$ cat config.mk
export PLATFORM = asap7
export DESIGN_NAME = cordic_rom_seq
export DESIGN_NICKNAME = d
export VERILOG_FILES = /design/src/rtl/cordic_rom_seq.sv
export SDC_FILE = /design/constraint.sdc
export NUM_CORES = 1
export LEC_CHECK = 0
export ABC_AREA = 1
export ABC_CLOCK_PERIOD_IN_PS = 665
export BUFFER_PORTS_ARGS = -buffer_cell BUFx2_ASAP7_75t_R
export CAP_MARGIN = 25
export CORE_MARGIN = 0.75
export CORE_UTILIZATION = 49
export CORNER = TC
export CTS_CLUSTER_DIAMETER = 20
export DETAILED_ROUTE_END_ITERATION = 10
export GPL_TIMING_DRIVEN = 0
export PLACE_DENSITY_LB_ADDON = 0.12
export SETUP_SLACK_MARGIN = 30.0
export SLEW_MARGIN = 25
export SYNTH_ARGS = -nofsm -noshare
export SYNTH_HDL_FRONTEND = slang
export SYNTH_SLANG_ARGS = --single-unit
$ cat constraint.sdc
# times in ps, capacitances in fF
create_clock -name clk -period 665 [get_ports clk]
set_clock_uncertainty 10 [all_clocks]
set_input_delay 66.5 -clock clk [delete_from_list [all_inputs] [get_ports clk]]
set_output_delay 66.5 -clock clk [all_outputs]
set_load 0.5 [all_outputs]
$ cat src/rtl/cordic_rom_seq.sv
// Load/run sequencer for the cordic_rom sine core: copies the LUT image, holds and releases core reset, forwards samples.
// Optional running sample checksum output (csum) is enabled by defining CORDIC_SEQ_CSUM_EN.
module cordic_rom_seq #(
  parameter int ADDR_W  = 6,
  parameter int DATA_W  = 48,
  parameter int PHASE_W = 16,
  parameter int AMP_W   = 16,
  parameter int CNT_W   = 16,
  parameter int SETTLE  = 2
) (
  input  logic               clk,
  input  logic               reset,
  input  logic               start,
  input  logic               skip_load,
  input  logic               stop,
  input  logic [CNT_W-1:0]   num,
  input  logic               cfg_valid,
  output logic               cfg_ready,
  input  logic [PHASE_W-1:0] cfg_fcw,
  input  logic [PHASE_W-1:0] cfg_offset,
  output logic [ADDR_W-1:0]  src_addr,
  input  logic [DATA_W-1:0]  src_data,
  output logic               core_rst,
  output logic               core_cen,
  output logic               core_wen,
  output logic [ADDR_W-1:0]  core_idx,
  output logic [DATA_W-1:0]  core_d,
  output logic [PHASE_W-1:0] core_fcw,
  output logic [PHASE_W-1:0] core_offset,
  input  logic [AMP_W-1:0]   core_amp,
  input  logic               core_vld,
  output logic               samp_valid,
  output logic [AMP_W-1:0]   samp_data,
  output logic               busy,
  output logic               done,
`ifdef CORDIC_SEQ_CSUM_EN
  output logic [AMP_W-1:0]   csum,
`endif
  output logic               lut_ok
);

  localparam logic [2:0] S_IDLE   = 3'd0;
  localparam logic [2:0] S_LOAD   = 3'd1;
  localparam logic [2:0] S_SETTLE = 3'd2;
  localparam logic [2:0] S_RUN    = 3'd3;
  localparam logic [2:0] S_DONE   = 3'd4;

  localparam int SET_W = (SETTLE > 1) ? $clog2(SETTLE) : 1;
  localparam logic [ADDR_W-1:0] LAST_IDX = {ADDR_W{1'b1}};
  localparam logic [SET_W-1:0]  SET_LAST = SET_W'(SETTLE - 1);

  logic [2:0]         state_q, state_d;
  logic [ADDR_W-1:0]  src_addr_q, src_addr_d;
  logic               issue_q, issue_d;
  logic               rd_vld_q, rd_vld_d;
  logic [ADDR_W-1:0]  rd_idx_q, rd_idx_d;
  logic               core_rst_q, core_rst_d;
  logic               core_cen_q, core_cen_d;
  logic               core_wen_q, core_wen_d;
  logic [ADDR_W-1:0]  core_idx_q, core_idx_d;
  logic [DATA_W-1:0]  core_d_q, core_d_d;
  logic [PHASE_W-1:0] core_fcw_q, core_fcw_d;
  logic [PHASE_W-1:0] core_offset_q, core_offset_d;
  logic               samp_valid_q, samp_valid_d;
  logic [AMP_W-1:0]   samp_data_q, samp_data_d;
  logic               cfg_ready_q, cfg_ready_d;
  logic               busy_q, busy_d;
  logic               done_q, done_d;
  logic               lut_ok_q, lut_ok_d;
  logic [CNT_W-1:0]   num_q, num_d;
  logic [CNT_W-1:0]   cnt_q, cnt_d;
  logic [CNT_W-1:0]   cnt_inc;
  logic [SET_W-1:0]   settle_cnt_q, settle_cnt_d;

  assign cnt_inc = cnt_q + CNT_W'(1);

  // Next-state and datapath logic for the load/settle/run sequence.
  always_comb begin
    state_d       = state_q;
    src_addr_d    = src_addr_q;
    issue_d       = issue_q;
    core_idx_d    = core_idx_q;
    core_d_d      = core_d_q;
    core_wen_d    = 1'b1;
    samp_valid_d  = 1'b0;
    samp_data_d   = samp_data_q;
    lut_ok_d      = lut_ok_q;
    num_d         = num_q;
    cnt_d         = cnt_q;
    settle_cnt_d  = settle_cnt_q;
    // A read issued last cycle returns its data this cycle.
    rd_vld_d      = (state_q == S_LOAD) && issue_q && !stop;
    rd_idx_d      = src_addr_q;

    case (state_q)
      S_IDLE, S_DONE: begin
        if (start) begin
          num_d = num;
          if (skip_load && lut_ok_q) begin
            state_d      = S_SETTLE;
            settle_cnt_d = '0;
            cnt_d        = '0;
          end else begin
            state_d    = S_LOAD;
            lut_ok_d   = 1'b0;
            src_addr_d = '0;
            issue_d    = 1'b1;
          end
        end else begin
          state_d = state_q;
        end
      end
      S_LOAD: begin
        if (stop) begin
          state_d = S_IDLE;
          issue_d = 1'b0;
        end else begin
          if (issue_q) begin
            if (src_addr_q == LAST_IDX) begin
              issue_d = 1'b0;
            end else begin
              src_addr_d = src_addr_q + ADDR_W'(1);
            end
          end else begin
            issue_d = 1'b0;
          end
          if (rd_vld_q) begin
            core_wen_d = 1'b0;
            core_idx_d = rd_idx_q;
            core_d_d   = src_data;
          end else begin
            core_wen_d = 1'b1;
          end
          // The cycle after the top-index write closes the image.
          if (!core_wen_q && (core_idx_q == LAST_IDX)) begin
            state_d      = S_SETTLE;
            lut_ok_d     = 1'b1;
            settle_cnt_d = '0;
            cnt_d        = '0;
          end else begin
            state_d = S_LOAD;
          end
        end
      end
      S_SETTLE: begin
        if (stop) begin
          state_d = S_DONE;
        end else if (settle_cnt_q == SET_LAST) begin
          state_d = S_RUN;
        end else begin
          settle_cnt_d = settle_cnt_q + SET_W'(1);
        end
      end
      S_RUN: begin
        if (core_vld) begin
          samp_valid_d = 1'b1;
          samp_data_d  = core_amp;
          cnt_d        = cnt_inc;
          if ((num_q != '0) && (cnt_inc == num_q)) begin
            state_d = S_DONE;
          end else begin
            state_d = S_RUN;
          end
        end else begin
          state_d = S_RUN;
        end
        if (stop) begin
          state_d = S_DONE;
        end else begin
          num_d = num_q;
        end
      end
      default: begin
        state_d = S_IDLE;
        issue_d = 1'b0;
      end
    endcase
  end

  // Status, core control and config handshake derived from the next state.
  always_comb begin
    core_rst_d    = (state_d != S_RUN);
    core_cen_d    = (state_d != S_RUN);
    busy_d        = (state_d == S_LOAD) || (state_d == S_SETTLE) || (state_d == S_RUN);
    done_d        = (state_d == S_DONE);
    cfg_ready_d   = cfg_valid && !cfg_ready_q && (state_d != S_LOAD);
    core_fcw_d    = core_fcw_q;
    core_offset_d = core_offset_q;
    if (cfg_valid && cfg_ready_q) begin
      core_fcw_d    = cfg_fcw;
      core_offset_d = cfg_offset;
    end else begin
      core_fcw_d    = core_fcw_q;
      core_offset_d = core_offset_q;
    end
  end

  // State and output registers.
  always_ff @(posedge clk or posedge reset) begin
    if (reset) begin
      state_q       <= S_IDLE;
      src_addr_q    <= '0;
      issue_q       <= 1'b0;
      rd_vld_q      <= 1'b0;
      rd_idx_q      <= '0;
      core_rst_q    <= 1'b1;
      core_cen_q    <= 1'b1;
      core_wen_q    <= 1'b1;
      core_idx_q    <= '0;
      core_d_q      <= '0;
      core_fcw_q    <= '0;
      core_offset_q <= '0;
      samp_valid_q  <= 1'b0;
      samp_data_q   <= '0;
      cfg_ready_q   <= 1'b0;
      busy_q        <= 1'b0;
      done_q        <= 1'b0;
      lut_ok_q      <= 1'b0;
      num_q         <= '0;
      cnt_q         <= '0;
      settle_cnt_q  <= '0;
    end else begin
      state_q       <= state_d;
      src_addr_q    <= src_addr_d;
      issue_q       <= issue_d;
      rd_vld_q      <= rd_vld_d;
      rd_idx_q      <= rd_idx_d;
      core_rst_q    <= core_rst_d;
      core_cen_q    <= core_cen_d;
      core_wen_q    <= core_wen_d;
      core_idx_q    <= core_idx_d;
      core_d_q      <= core_d_d;
      core_fcw_q    <= core_fcw_d;
      core_offset_q <= core_offset_d;
      samp_valid_q  <= samp_valid_d;
      samp_data_q   <= samp_data_d;
      cfg_ready_q   <= cfg_ready_d;
      busy_q        <= busy_d;
      done_q        <= done_d;
      lut_ok_q      <= lut_ok_d;
      num_q         <= num_d;
      cnt_q         <= cnt_d;
      settle_cnt_q  <= settle_cnt_d;
    end
  end

`ifdef CORDIC_SEQ_CSUM_EN
  logic [AMP_W-1:0] csum_q, csum_d;

  // Running checksum: restarts on SETTLE entry, accumulates each emitted sample.
  always_comb begin
    if ((state_d == S_SETTLE) && (state_q != S_SETTLE)) begin
      csum_d = '0;
    end else if (samp_valid_q) begin
      csum_d = csum_q + samp_data_q;
    end else begin
      csum_d = csum_q;
    end
  end

  // Checksum register.
  always_ff @(posedge clk or posedge reset) begin
    if (reset) begin
      csum_q <= '0;
    end else begin
      csum_q <= csum_d;
    end
  end

  assign csum = csum_q;
`endif

  assign src_addr    = src_addr_q;
  assign core_rst    = core_rst_q;
  assign core_cen    = core_cen_q;
  assign core_wen    = core_wen_q;
  assign core_idx    = core_idx_q;
  assign core_d      = core_d_q;
  assign core_fcw    = core_fcw_q;
  assign core_offset = core_offset_q;
  assign samp_valid  = samp_valid_q;
  assign samp_data   = samp_data_q;
  assign cfg_ready   = cfg_ready_q;
  assign busy        = busy_q;
  assign done        = done_q;
  assign lut_ok      = lut_ok_q;

endmodule

==> results of run 1 <==
[power breakdown]
group,internal (uW),total [uW],switching (uW),leakage [uW]
Clock,121,241,119,0.00688
Sequential,416,489,73.1,0.0269
Combinational,271,526,254,0.0705
Total,809,1260,447,0.104
[state kept, by name (all words and copies together) (netlist names), 16 cells and up]
register	cells
core_offset	16
cnt_q	16
samp_data	16
core_d	48
num_q	16
core_fcw	16
[Yosys cell counts]
master / count / area (sq um)
INVx1: 171 / 7.480
DFFASRHQNx1: 158 / 59.89
AO21x1: 135 / 11.81
NOR2x1: 109 / 9.535
AND3x1: 60 / 5.249
NAND2x1: 35 / 3.062
BUFx2: 34 / 2.479
OAI21x1: 19 / 2.216
AOI21x1: 17 / 1.983
AND2x2: 14 / 1.225
OAI22x1: 10 / 1.458
NAND3x1: 8 / 1.283
NOR3x1: 7 / 1.123
XOR2x2: 7 / 1.123
OA21x2: 6 / 0.6124
NAND2x2: 5 / 0.7290
NOR2x2: 5 / 0.7290
OR3x1: 4 / 0.3499
BUFx3: 2 / 0.1750
BUFx6f: 2 / 0.2916
INVx2: 2 / 0.1166
OR4x1: 2 / 0.2041
XOR2x1: 2 / 0.3499
AND5x1: 1 / 0.1166
AO22x1: 1 / 0.1312
NAND3x2: 1 / 0.2916
OA22x2: 1 / 0.1458
TIEHIx1: 1 / 0.04374
XNOR2x1: 1 / 0.1750
XNOR2x2: 1 / 0.1604
[kinds of logic after synthesis]
family                 count (synthesis)  share of synthesized area
buffers and inverters                211                    0.09203
AND/OR/NAND/NOR                      251                     0.2086
AO/OA/AOI/OAI                        189                     0.1603
XOR/XNOR                              11                    0.01578
flip-flops                           158                     0.5229
other                                  1                  0.0003819
[per-stage QoR]
stage,std cells,util,setup WS [ps],power [uW]
after floorplan,978,-,286.2,850.0
after global placement,1323,0.6131,174.1,1006
after detailed placement,1325,0.6172,289.0,1012
after CTS,1421,0.6605,286.9,1259
after global routing,1431,0.6636,267.1,1304
final,1431,0.6636,284.2,1256
[layer usage]
layer | GRT usage | up-vias
M1 | - | 3359
M2 | 0.2636 | 4775
M3 | 0.2072 | 600
M4 | 0.03000 | 152
M5 | 0.03448 | 0
M6 | 0 | 0
M7 | 0 | -
[worst max-delay path by stage]
stage / startpoint / slack [ps] / end / cells after the start
after floorplan: reset / 286 / core_cen / 1
after global placement: reset / 174 / core_cen / 2
after detailed placement: cnt_q[8] / 289 / state_q[0] / 12
after CTS: cnt_q[8] / 287 / state_q[0] / 12
after global routing: cnt_q[1] / 267 / state_q[0] / 12
final: state_q[0] / 284 / core_d[3] / 8
[area by class of cell]
class / instances / area (sq um)
tap: 112 / 3.266
clock inverter: 13 / 1.720
timing repair buffer: 310 / 23.33
buffer: 38 / 2.945
clock buffer: 18 / 3.543
fill: 1312 / 77.73
tie: 158 / 6.911
inverter: 173 / 7.669
multi-input combinational: 451 / 44.06
sequential: 158 / 59.89
[timing repair]
item                                    CTS  global route
endpoints found under the setup margin    0             0
hold endpoints to repair                129            10
hold buffers                             65            10
[critical path, cell delays in order, from the launching register on]
cell         delay [ps]
DFFASRHQNx1          72
INVx1                23
AND3x1               49
AND2x2               30
INVx1                15
NOR2x1               36
BUFx2                50
BUFx2                42
AO21x1               27
==> results.toml, run 1 <==
[outcome]
status = "completed"

[routing]
drtPass1Iterations = 4
ant_nets = 0
drtIter0Drc = 138
wl_um = 2482
drc = 0
dr_wl_m3_um = 1165
via_per_inst = 6.210
m4_length_um = 283
routedWlPerCell_um = 1.734
wl_m2_um = 921
routed.top_layer = "M5"
vias = 8886

[clock_network]
cts.clk_slew.worst_paths_ps = 18
cts_sinks = 158
cts_setup_buffers = 0
clockBufferDepth = 2
cts_resized = 0
htree_levels = 4
cts_tree = "built"
cts_buffers = 17
root_buffer = "BUFx4"
clock_latency_ps = 84

[sta]
hold_viol_final = 0
setup_viol = 0
rsz0062_at_grt = "false"
fin_hold_ws_ps = 3.736
max_slew_margin = 0.6388
layout_min_cycle_time_ps = 380.8
finalSetupTns_ps = 0
drv_slew = 0
fmax_ghz = 2.626
timing.final.crit_share = 0.5726
tightestPinTransition_ps = 115.6

[grt]
grt_util_all_layers = 0.1081
grt_max_degree = 67
grt_overflow = 0
grt_pass1_vias = 8137
grt_first_pass_wirelength_um = 3929

[critical_path]
r2r_slack_ps = 284
critPathKind = "flop to flop"
worstPathRequired_ps = 720
worstReg2RegStart = "state_q[0]"
crit_fanout = 10
reg2reg_depth = 8
crit_path_end_kind = "flop"
start_kind = "flop"
r2r_end = "core_d[3]"
cp.arrival_ps = 435

[layout]
layout_common_cells = "BUFx2 (342), INVx1 (170), DFFASRHQNx1 (158), TIEHIx1 (158), AO21x1 (135)"
area_growth_pct = 33.87
antennaDiodeCount = 0
nets = 1426
layout-drive-gt1-share = 0.3199
layout_commonest_cell = "BUFx2"
final_area_sq_um = 153.3

[die]
start_util = 0.4957
fp.dieArea_sq_um = 281.9
core-area_sq_um = 231.1
die_h_um = 16.79
die_width_um = 16.79
rows = 56
num_io_pins = 235

[power_and_ir_drop]
p_per_area_nw_per_um2 = 8188
worst_ir_drop_vdd_mv = 2.844
p_leak_uw = 0.1043

[synth]
seq_area_frac_synth = 0.5229
syn_area_per_cell_sq_um = 0.1395
postSynthCellCount = 821
synth_seq_cells = 158
synth_cell_types = 30
yosysWarnings = 1
syn_area_sq_um = 114.5

[placement]
dp_hpwl_um = 1847
placed_cell_area_sq_um = 142.6
io_buffers = 233
gp_congestion = 0.5745

[hold_path]
holdPathEnd = "core_fcw[12]"
min_path_type = "input pin to flop"
hold_path_depth = 3
min_from = "cfg_fcw[12]"

[job]
cap_violations = 0
Note: power is estimated with default switching activity, not from simulation.
==> inputs of run 2 (changes only) <==
Settings changed: ABC_AREA 1 to 0, ABC_CLOCK_PERIOD_IN_PS 665 to 350.
Clock period 665 ps to 350 ps, I/O delays scaled along.
==> run 2 against run 1 <==
Against the previous run:
- the flow now finishes with violations (setup timing)
- sequential share of layout area is 5.1 points lower
- hold slack improved by 4.6 ps
- final area is 15% higher
- register-to-register slack worse by 370 ps
- first-iteration DRC count up 67%
- critical path depth rose by 2
- non-clock buffer count up 302
- maximum frequency fell by 12%
- core utilization grew 12 points
- highest routed layer unchanged
==> results.toml, run 2 <==
[die]
fp.dieArea_sq_um = 277.6
die_width_um = 16.66
start_util = 0.5016
core-area_sq_um = 224.5
rows = 55
die_h_um = 16.66
num_io_pins = 235

[critical_path]
worstPathRequired_ps = 415
r2r_end = "busy"
crit_family = "simple AND/OR/NAND/NOR gates"
crit_chain = "BUFx3, OR5x1, BUFx3, OR5x1, BUFx6f, OA21x2, OR4x1, OA211x2, OR5x1, AO221x2"
critPathMaxStageDelay_ps = 57
cp_slowest_cell = "DFFASRHQNx1"
worstReg2RegStart = "cnt_q[3]"
start_kind = "flop"
crit_path_start = "cnt_q[3]"
cp.arrival_ps = 496
worst-path-buf-inv = 3
crit_fanout = 3
critPathKind = "flop to flop"
critPathMostFrequentCell = "OR5x1"
reg2reg_depth = 10
critical_path.endpoint = "busy"
r2r_slack_ps = -81
critical_path_cell_count = 10
crit_path_end_kind = "flop"

[routing]
dr_wl_m3_um = 1603
ant_nets = 0
drtPass1Iterations = 4
m4_length_um = 317
vias = 10450
via_per_inst = 6.221
drc = 0
wl_m2_um = 1019
drtIter0Drc = 230
routedWlPerCell_um = 1.835
wl_um = 3082

[synth]
syn_area_sq_um = 112.6
synth_seq_cells = 158
yosys.area.top_type = "DFFASRHQNx1"
seq_area_frac_synth = 0.5318
async_reset_ff_frac = 1.000
synthTopCellsByCount = "DFFASRHQNx1 (158), INVx1 (146), OA21x2 (137), NAND2x1 (77), AO21x1 (66)"
postSynthCellCount = 774
synth_area_leaders = "DFFASRHQNx1 (53%), OA21x2 (12%), NAND2x1 (6.0%), INVx1 (5.7%), AO21x1 (5.1%)"
synth_top_area_frac = 0.5318
synth.most_common_cell = "DFFASRHQNx1"
syn_area_per_cell_sq_um = 0.1455
synth_cell_types = 34
yosysWarnings = 1
ys.flop_type = "DFFASRHQNx1"

[outcome]
status = "finished, violations left"
violations = "setup timing"

[layout]
layout_commonest_cell = "BUFx2"
antennaDiodeCount = 0
layout_common_cells = "BUFx2 (597), DFFASRHQNx1 (158), TIEHIx1 (158), INVx1 (142), OA21x2 (137)"
layout-drive-gt1-share = 0.5618
fin_util = 0.7846
nets = 1676
fin_cells = 1680
largest_reg_flops = 48
area_growth_pct = 56.43

[sta]
timing.final.crit_share = 1.231
drv_slew = 0
fmax_ghz = 2.321
rsz0062_at_grt = "true"
max_slew_margin = 0.5725
setup_viol = 5
layout_min_cycle_time_ps = 430.9
hold_viol_final = 0
setup_ws_ps = -80.94
finalSetupTns_ps = -343.1
tightestPinTransition_ps = 136.8

[placement]
pre_cts_slack_ps = -98.79
gp_congestion = 0.5665
dp_cells = 1277
io_buffers = 233
dp_hpwl_um = 1825

[power_and_ir_drop]
pwr-share-clk = 0.184
p_int_uw = 1771
power_switching_share = 0.3278
switchingPower_uw = 863.4
worst_ir_drop_vdd_mv = 5.613
p_leak_uw = 0.1373
comb_power_share = 0.469
p_per_area_nw_per_um2 = 14950
seqPwrFrac = 0.347

[clock_network]
clock_latency_ps = 86
root_buffer = "BUFx4"
htree_levels = 4
cts.clk_slew.worst_paths_ps = 20
cts_tree = "built"
cts_sinks = 158
cts_buffers = 17
clockBufferDepth = 2

[grt]
grt_overflow = 0
grt_max_degree = 49
grt_first_pass_wirelength_um = 4424
grt_util_all_layers = 0.1214
grt_pass1_vias = 9432

[job]
cap_violations = 0

[hold_path]
min_path_type = "input pin to flop"
-- run 2: cell count changes after synthesis, sizes merged, moves of 9 or more --
cell,delta
INV,-27
OA21,+131
OR2,+23
AO21,-69
OR4,+11
OR3,+13
AOI21,-12
OAI22,-10
XNOR2,+9
AND3,-52
NOR2,-108
NAND2,+37
-- run 2: power by group through the flow --
stage | clock network (uW) | logic, uW | registers (uW)
floorplan | 0 | 721 | 914
global placement | 0 | 975 | 930
detailed placement | 0 | 988 | 931
CTS | 488 | 1170 | 913
global route | 507 | 1290 | 925
finish | 485 | 1240 | 915
-- run 2: worst min-delay path: stages --
cell     delay, ps
BUFx2           13
INVx1            7
OA21x2          26
OAI21x1         10
AO32x1          21
INVx1            8
-- run 2: cells by family (layout without fill, tap and decap cells) --
| group | count (synthesis) | after routing | share of synthesized area |
|---|---|---|---|
| AO/OA/AOI/OAI | 237 | 237 | 0.2139 |
| buffers and inverters | 190 | 829 | 0.08739 |
| AND/OR/NAND/NOR | 169 | 169 | 0.1394 |
| other | 1 | 158 | 0.0003884 |
| XOR/XNOR | 19 | 19 | 0.02706 |
| flip-flops | 158 | 158 | 0.5318 |
-- run 2: metal layers --
metal,share of wire,vias to the layer above,global-route usage
M1,-,3897,-
M2,0.33,5598,0.2748
M3,0.52,780,0.2520
M4,0.10,177,0.02742
M5,0.046,0,0.04056
M6,0,0,0
M7,0,-,0
-- run 2: repair_timing --
action	in CTS	in global routing
endpoints found under the hold margin	182	72
endpoints found under the setup margin	89	84
hold buffers	268	76
resized for setup	24	21
pin swaps	17	10
setup buffers	19	5
gates cloned	1	2
-- run 2: worst min path at each step --
stage / slack (ps) / endpoint / start / depth (start not counted)
finish: 8 / issue_q / skip_load / 6
global route: 4 / done / start / 5
CTS: -38 / core_d[45] / src_data[45] / 2
detailed placement: 42 / core_d[4] / reset / 2
global placement: 51 / settle_cnt_q / settle_cnt_q / 1
floorplan: 36 / core_d[0] / src_data[0] / 1
-- run 2: through the flow --
step	power [uW]	hold slack, ps	instance area [sq um]
after global placement	1905	50.85	139.8
after global routing	2722	4.454	176.2
after floorplan	1635	35.67	119.6
final	2634	8.386	176.2
after detailed placement	1919	42.22	141.2
after CTS	2574	-37.84	169.4
-- run 2: cell type report --
class	instances	area, sq um
clock buffer	19	3.718
fill	1061	48.36
clock inverter	13	2.668
timing repair buffer	606	45.80
tie	158	6.911
tap	110	3.208
buffer	44	4.461
timing repair inverter	1	0.05832
sequential	158	59.89
multi-input combinational	425	42.91
inverter	146	6.546
==> inputs of run 3 (changes only) <==
Settings changed: CELL_PAD_IN_SITES_DETAIL_PLACEMENT from default to 1, CELL_PAD_IN_SITES_GLOBAL_PLACEMENT from default to 1, CORE_UTILIZATION 49 to 38.
==> run 3 against run 2 <==
Against the previous run:
- the flow still finishes with violations (setup timing)
- setup slack lost 1.5 ps
- clock power shrank 2%
- critical path type unchanged
- maximum frequency shrank 0.34%
- largest power group unchanged
- combinational power is essentially flat
- sequential power grew 0.5%
- sequential share of layout area is the same
- critical endpoint unchanged
- register-to-register slack is essentially flat
- final cell count grew 1.3%
- die area grew 26%
==> results.toml, run 3 (synthesized netlist as in run 2, its figures left out) <==
[layout]
fin_util = 0.6031
layout_commonest_cell = "BUFx2"
largest_reg_flops = 48
nets = 1681
fillers = 2315
regArea_sq_um = 59.89
multi_input_area_sq_um = 43.13
layout-drive-gt1-share = 0.5638
antennaDiodeCount = 0
layout_common_cells = "BUFx2 (597), DFFASRHQNx1 (158), TIEHIx1 (158), INVx1 (142), OA21x2 (137)"
area_growth_pct = 56.43

[clock_network]
clockBufferDepth = 2
root_buffer = "BUFx4"
cts.clk_slew.worst_paths_ps = 17
clock_latency_ps = 87
htree_levels = 4
cts_buffers = 17
cts_tree = "built"
cts_sinks = 158

[routing]
drtPass1Iterations = 4
drtIter0Drc = 228
via_per_inst = 6.089
drc = 0
vias = 10360
wl_um = 3522
routedWlPerCell_um = 2.071
ant_nets = 0

[sta]
drv_slew = 0
tightestPinTransition_ps = 188.3
max_slew_margin = 0.4116
setup_ws_ps = -82.39
setup_viol = 5
fmax_ghz = 2.313
rsz0062_at_grt = "true"
hold_viol_final = 0
fin_hold_ws_ps = 9.002
finalSetupTns_ps = -357.9
timing.final.crit_share = 1.235
layout_min_cycle_time_ps = 432.4

[grt]
grt_overflow = 0
grt_util_all_layers = 0.1107
grt_pass1_vias = 9804
grt_max_degree = 59
grt_first_pass_wirelength_um = 4923

[placement]
gp_congestion = 0.5474
io_buffers = 233
pre_cts_slack_ps = -100.3
dp_hpwl_um = 1991

[critical_path]
critPathMaxStageDelay_ps = 61
crit_path_end_kind = "flop"
worst-path-buf-inv = 3
crit_fanout = 3
worstPathRequired_ps = 416
critPathMostFrequentCell = "OR5x1"
crit_family = "simple AND/OR/NAND/NOR gates"
cp.arrival_ps = 499
critPathKind = "flop to flop"
start_kind = "flop"
cp_slowest_cell = "DFFASRHQNx1"
crit_chain = "BUFx6f, OR5x1, BUFx3, BUFx6f, OR3x1, XNOR2x2, OR5x1, OR4x1, OR5x1, AO221x2"

[die]
rows = 63
num_io_pins = 235
die_h_um = 18.72
start_util = 0.3855
core-area_sq_um = 292.1
fp.dieArea_sq_um = 350.3
die_width_um = 18.72

[job]
cap_violations = 0

[power_and_ir_drop]
worst_ir_drop_vdd_mv = 5.389
p_leak_uw = 0.1397
p_per_area_nw_per_um2 = 15000

[outcome]
violations = "setup timing"
status = "finished, violations left"

[hold_path]
min_path_type = "input pin to flop"
-- run 3: cell type report --
cell class	count	area share
Timing Repair Buffer	612	0.2624
Multi-Input combinational cell	425	0.2448
Sequential cell	158	0.3400
Buffer	44	0.02681
Clock buffer	21	0.02309
Inverter	146	0.03708
Clock inverter	11	0.005711
Tie cell	158	0.03923
Tap cell	126	0.02086
-- run 3: through the flow --
step                      cell area [sq um]  instances  power [uW]
after floorplan                       119.6        931        1635
after global placement                140.3       1290        1912
after detailed placement              141.2       1292        1926
after CTS                             169.0       1619        2566
after global routing                  176.2       1701        2740
final                                 176.2       1701        2643
-- run 3: layer usage --
layer | global-route usage | routed length, um | vias to the layer above | share of wire
M6 | 0 | 0 | 0 | 0
M2 | 0.2456 | 1244 | 5729 | 0.35
M5 | 0.02958 | 158 | 0 | 0.045
M4 | 0.02799 | 274 | 165 | 0.078
M7 | 0 | 0 | - | 0
M1 | - | - | 3906 | -
M3 | 0.2375 | 1843 | 557 | 0.52
-- run 3: path summary, 6_finish.rpt --
check | startpoint | end | slack, ps | cells past startpoint
worst max-delay path | cnt_q[6] | busy | -82 | 10
worst min-delay path | start | done | 9 | 5
worst max register to register | cnt_q[6] | busy | -82 | 10
worst min register to register | src_addr[5] | rd_idx_q[5] | 48 | 1
max in group asynchronous | reset | core_d[14] | 218 | 6
min in group asynchronous | reset | core_offset[6] | 22 | 6
-- run 3: worst reg2reg max path: stages (launching register included) --
cell and delay (ps):
DFFASRHQNx1 61, BUFx6f 22, OR5x1 48, BUFx3 23, BUFx6f 17, OR3x1 34, XNOR2x2 29, OR5x1 38
OR4x1 45, OR5x1 56, AO221x2 39
-- run 3: repair_timing --
| item | CTS | global route |
|---|---|---|
| resized for setup | 33 | 24 |
| setup buffers | 20 | 10 |
| pin swaps | 15 | 21 |
| endpoints found under the hold margin | 159 | 76 |
| endpoints found under the setup margin | 89 | 85 |
| cloned | 3 | 0 |
| hold buffers | 272 | 72 |
-- run 3: report_power, final --
part	total, uW	leakage (uW)	switching (uW)	internal, uW
Combinational	1250	0.104	512	734
Clock	477	0.00719	224	253
Sequential	920	0.0286	129	790
Total	2640	0.140	865	1780
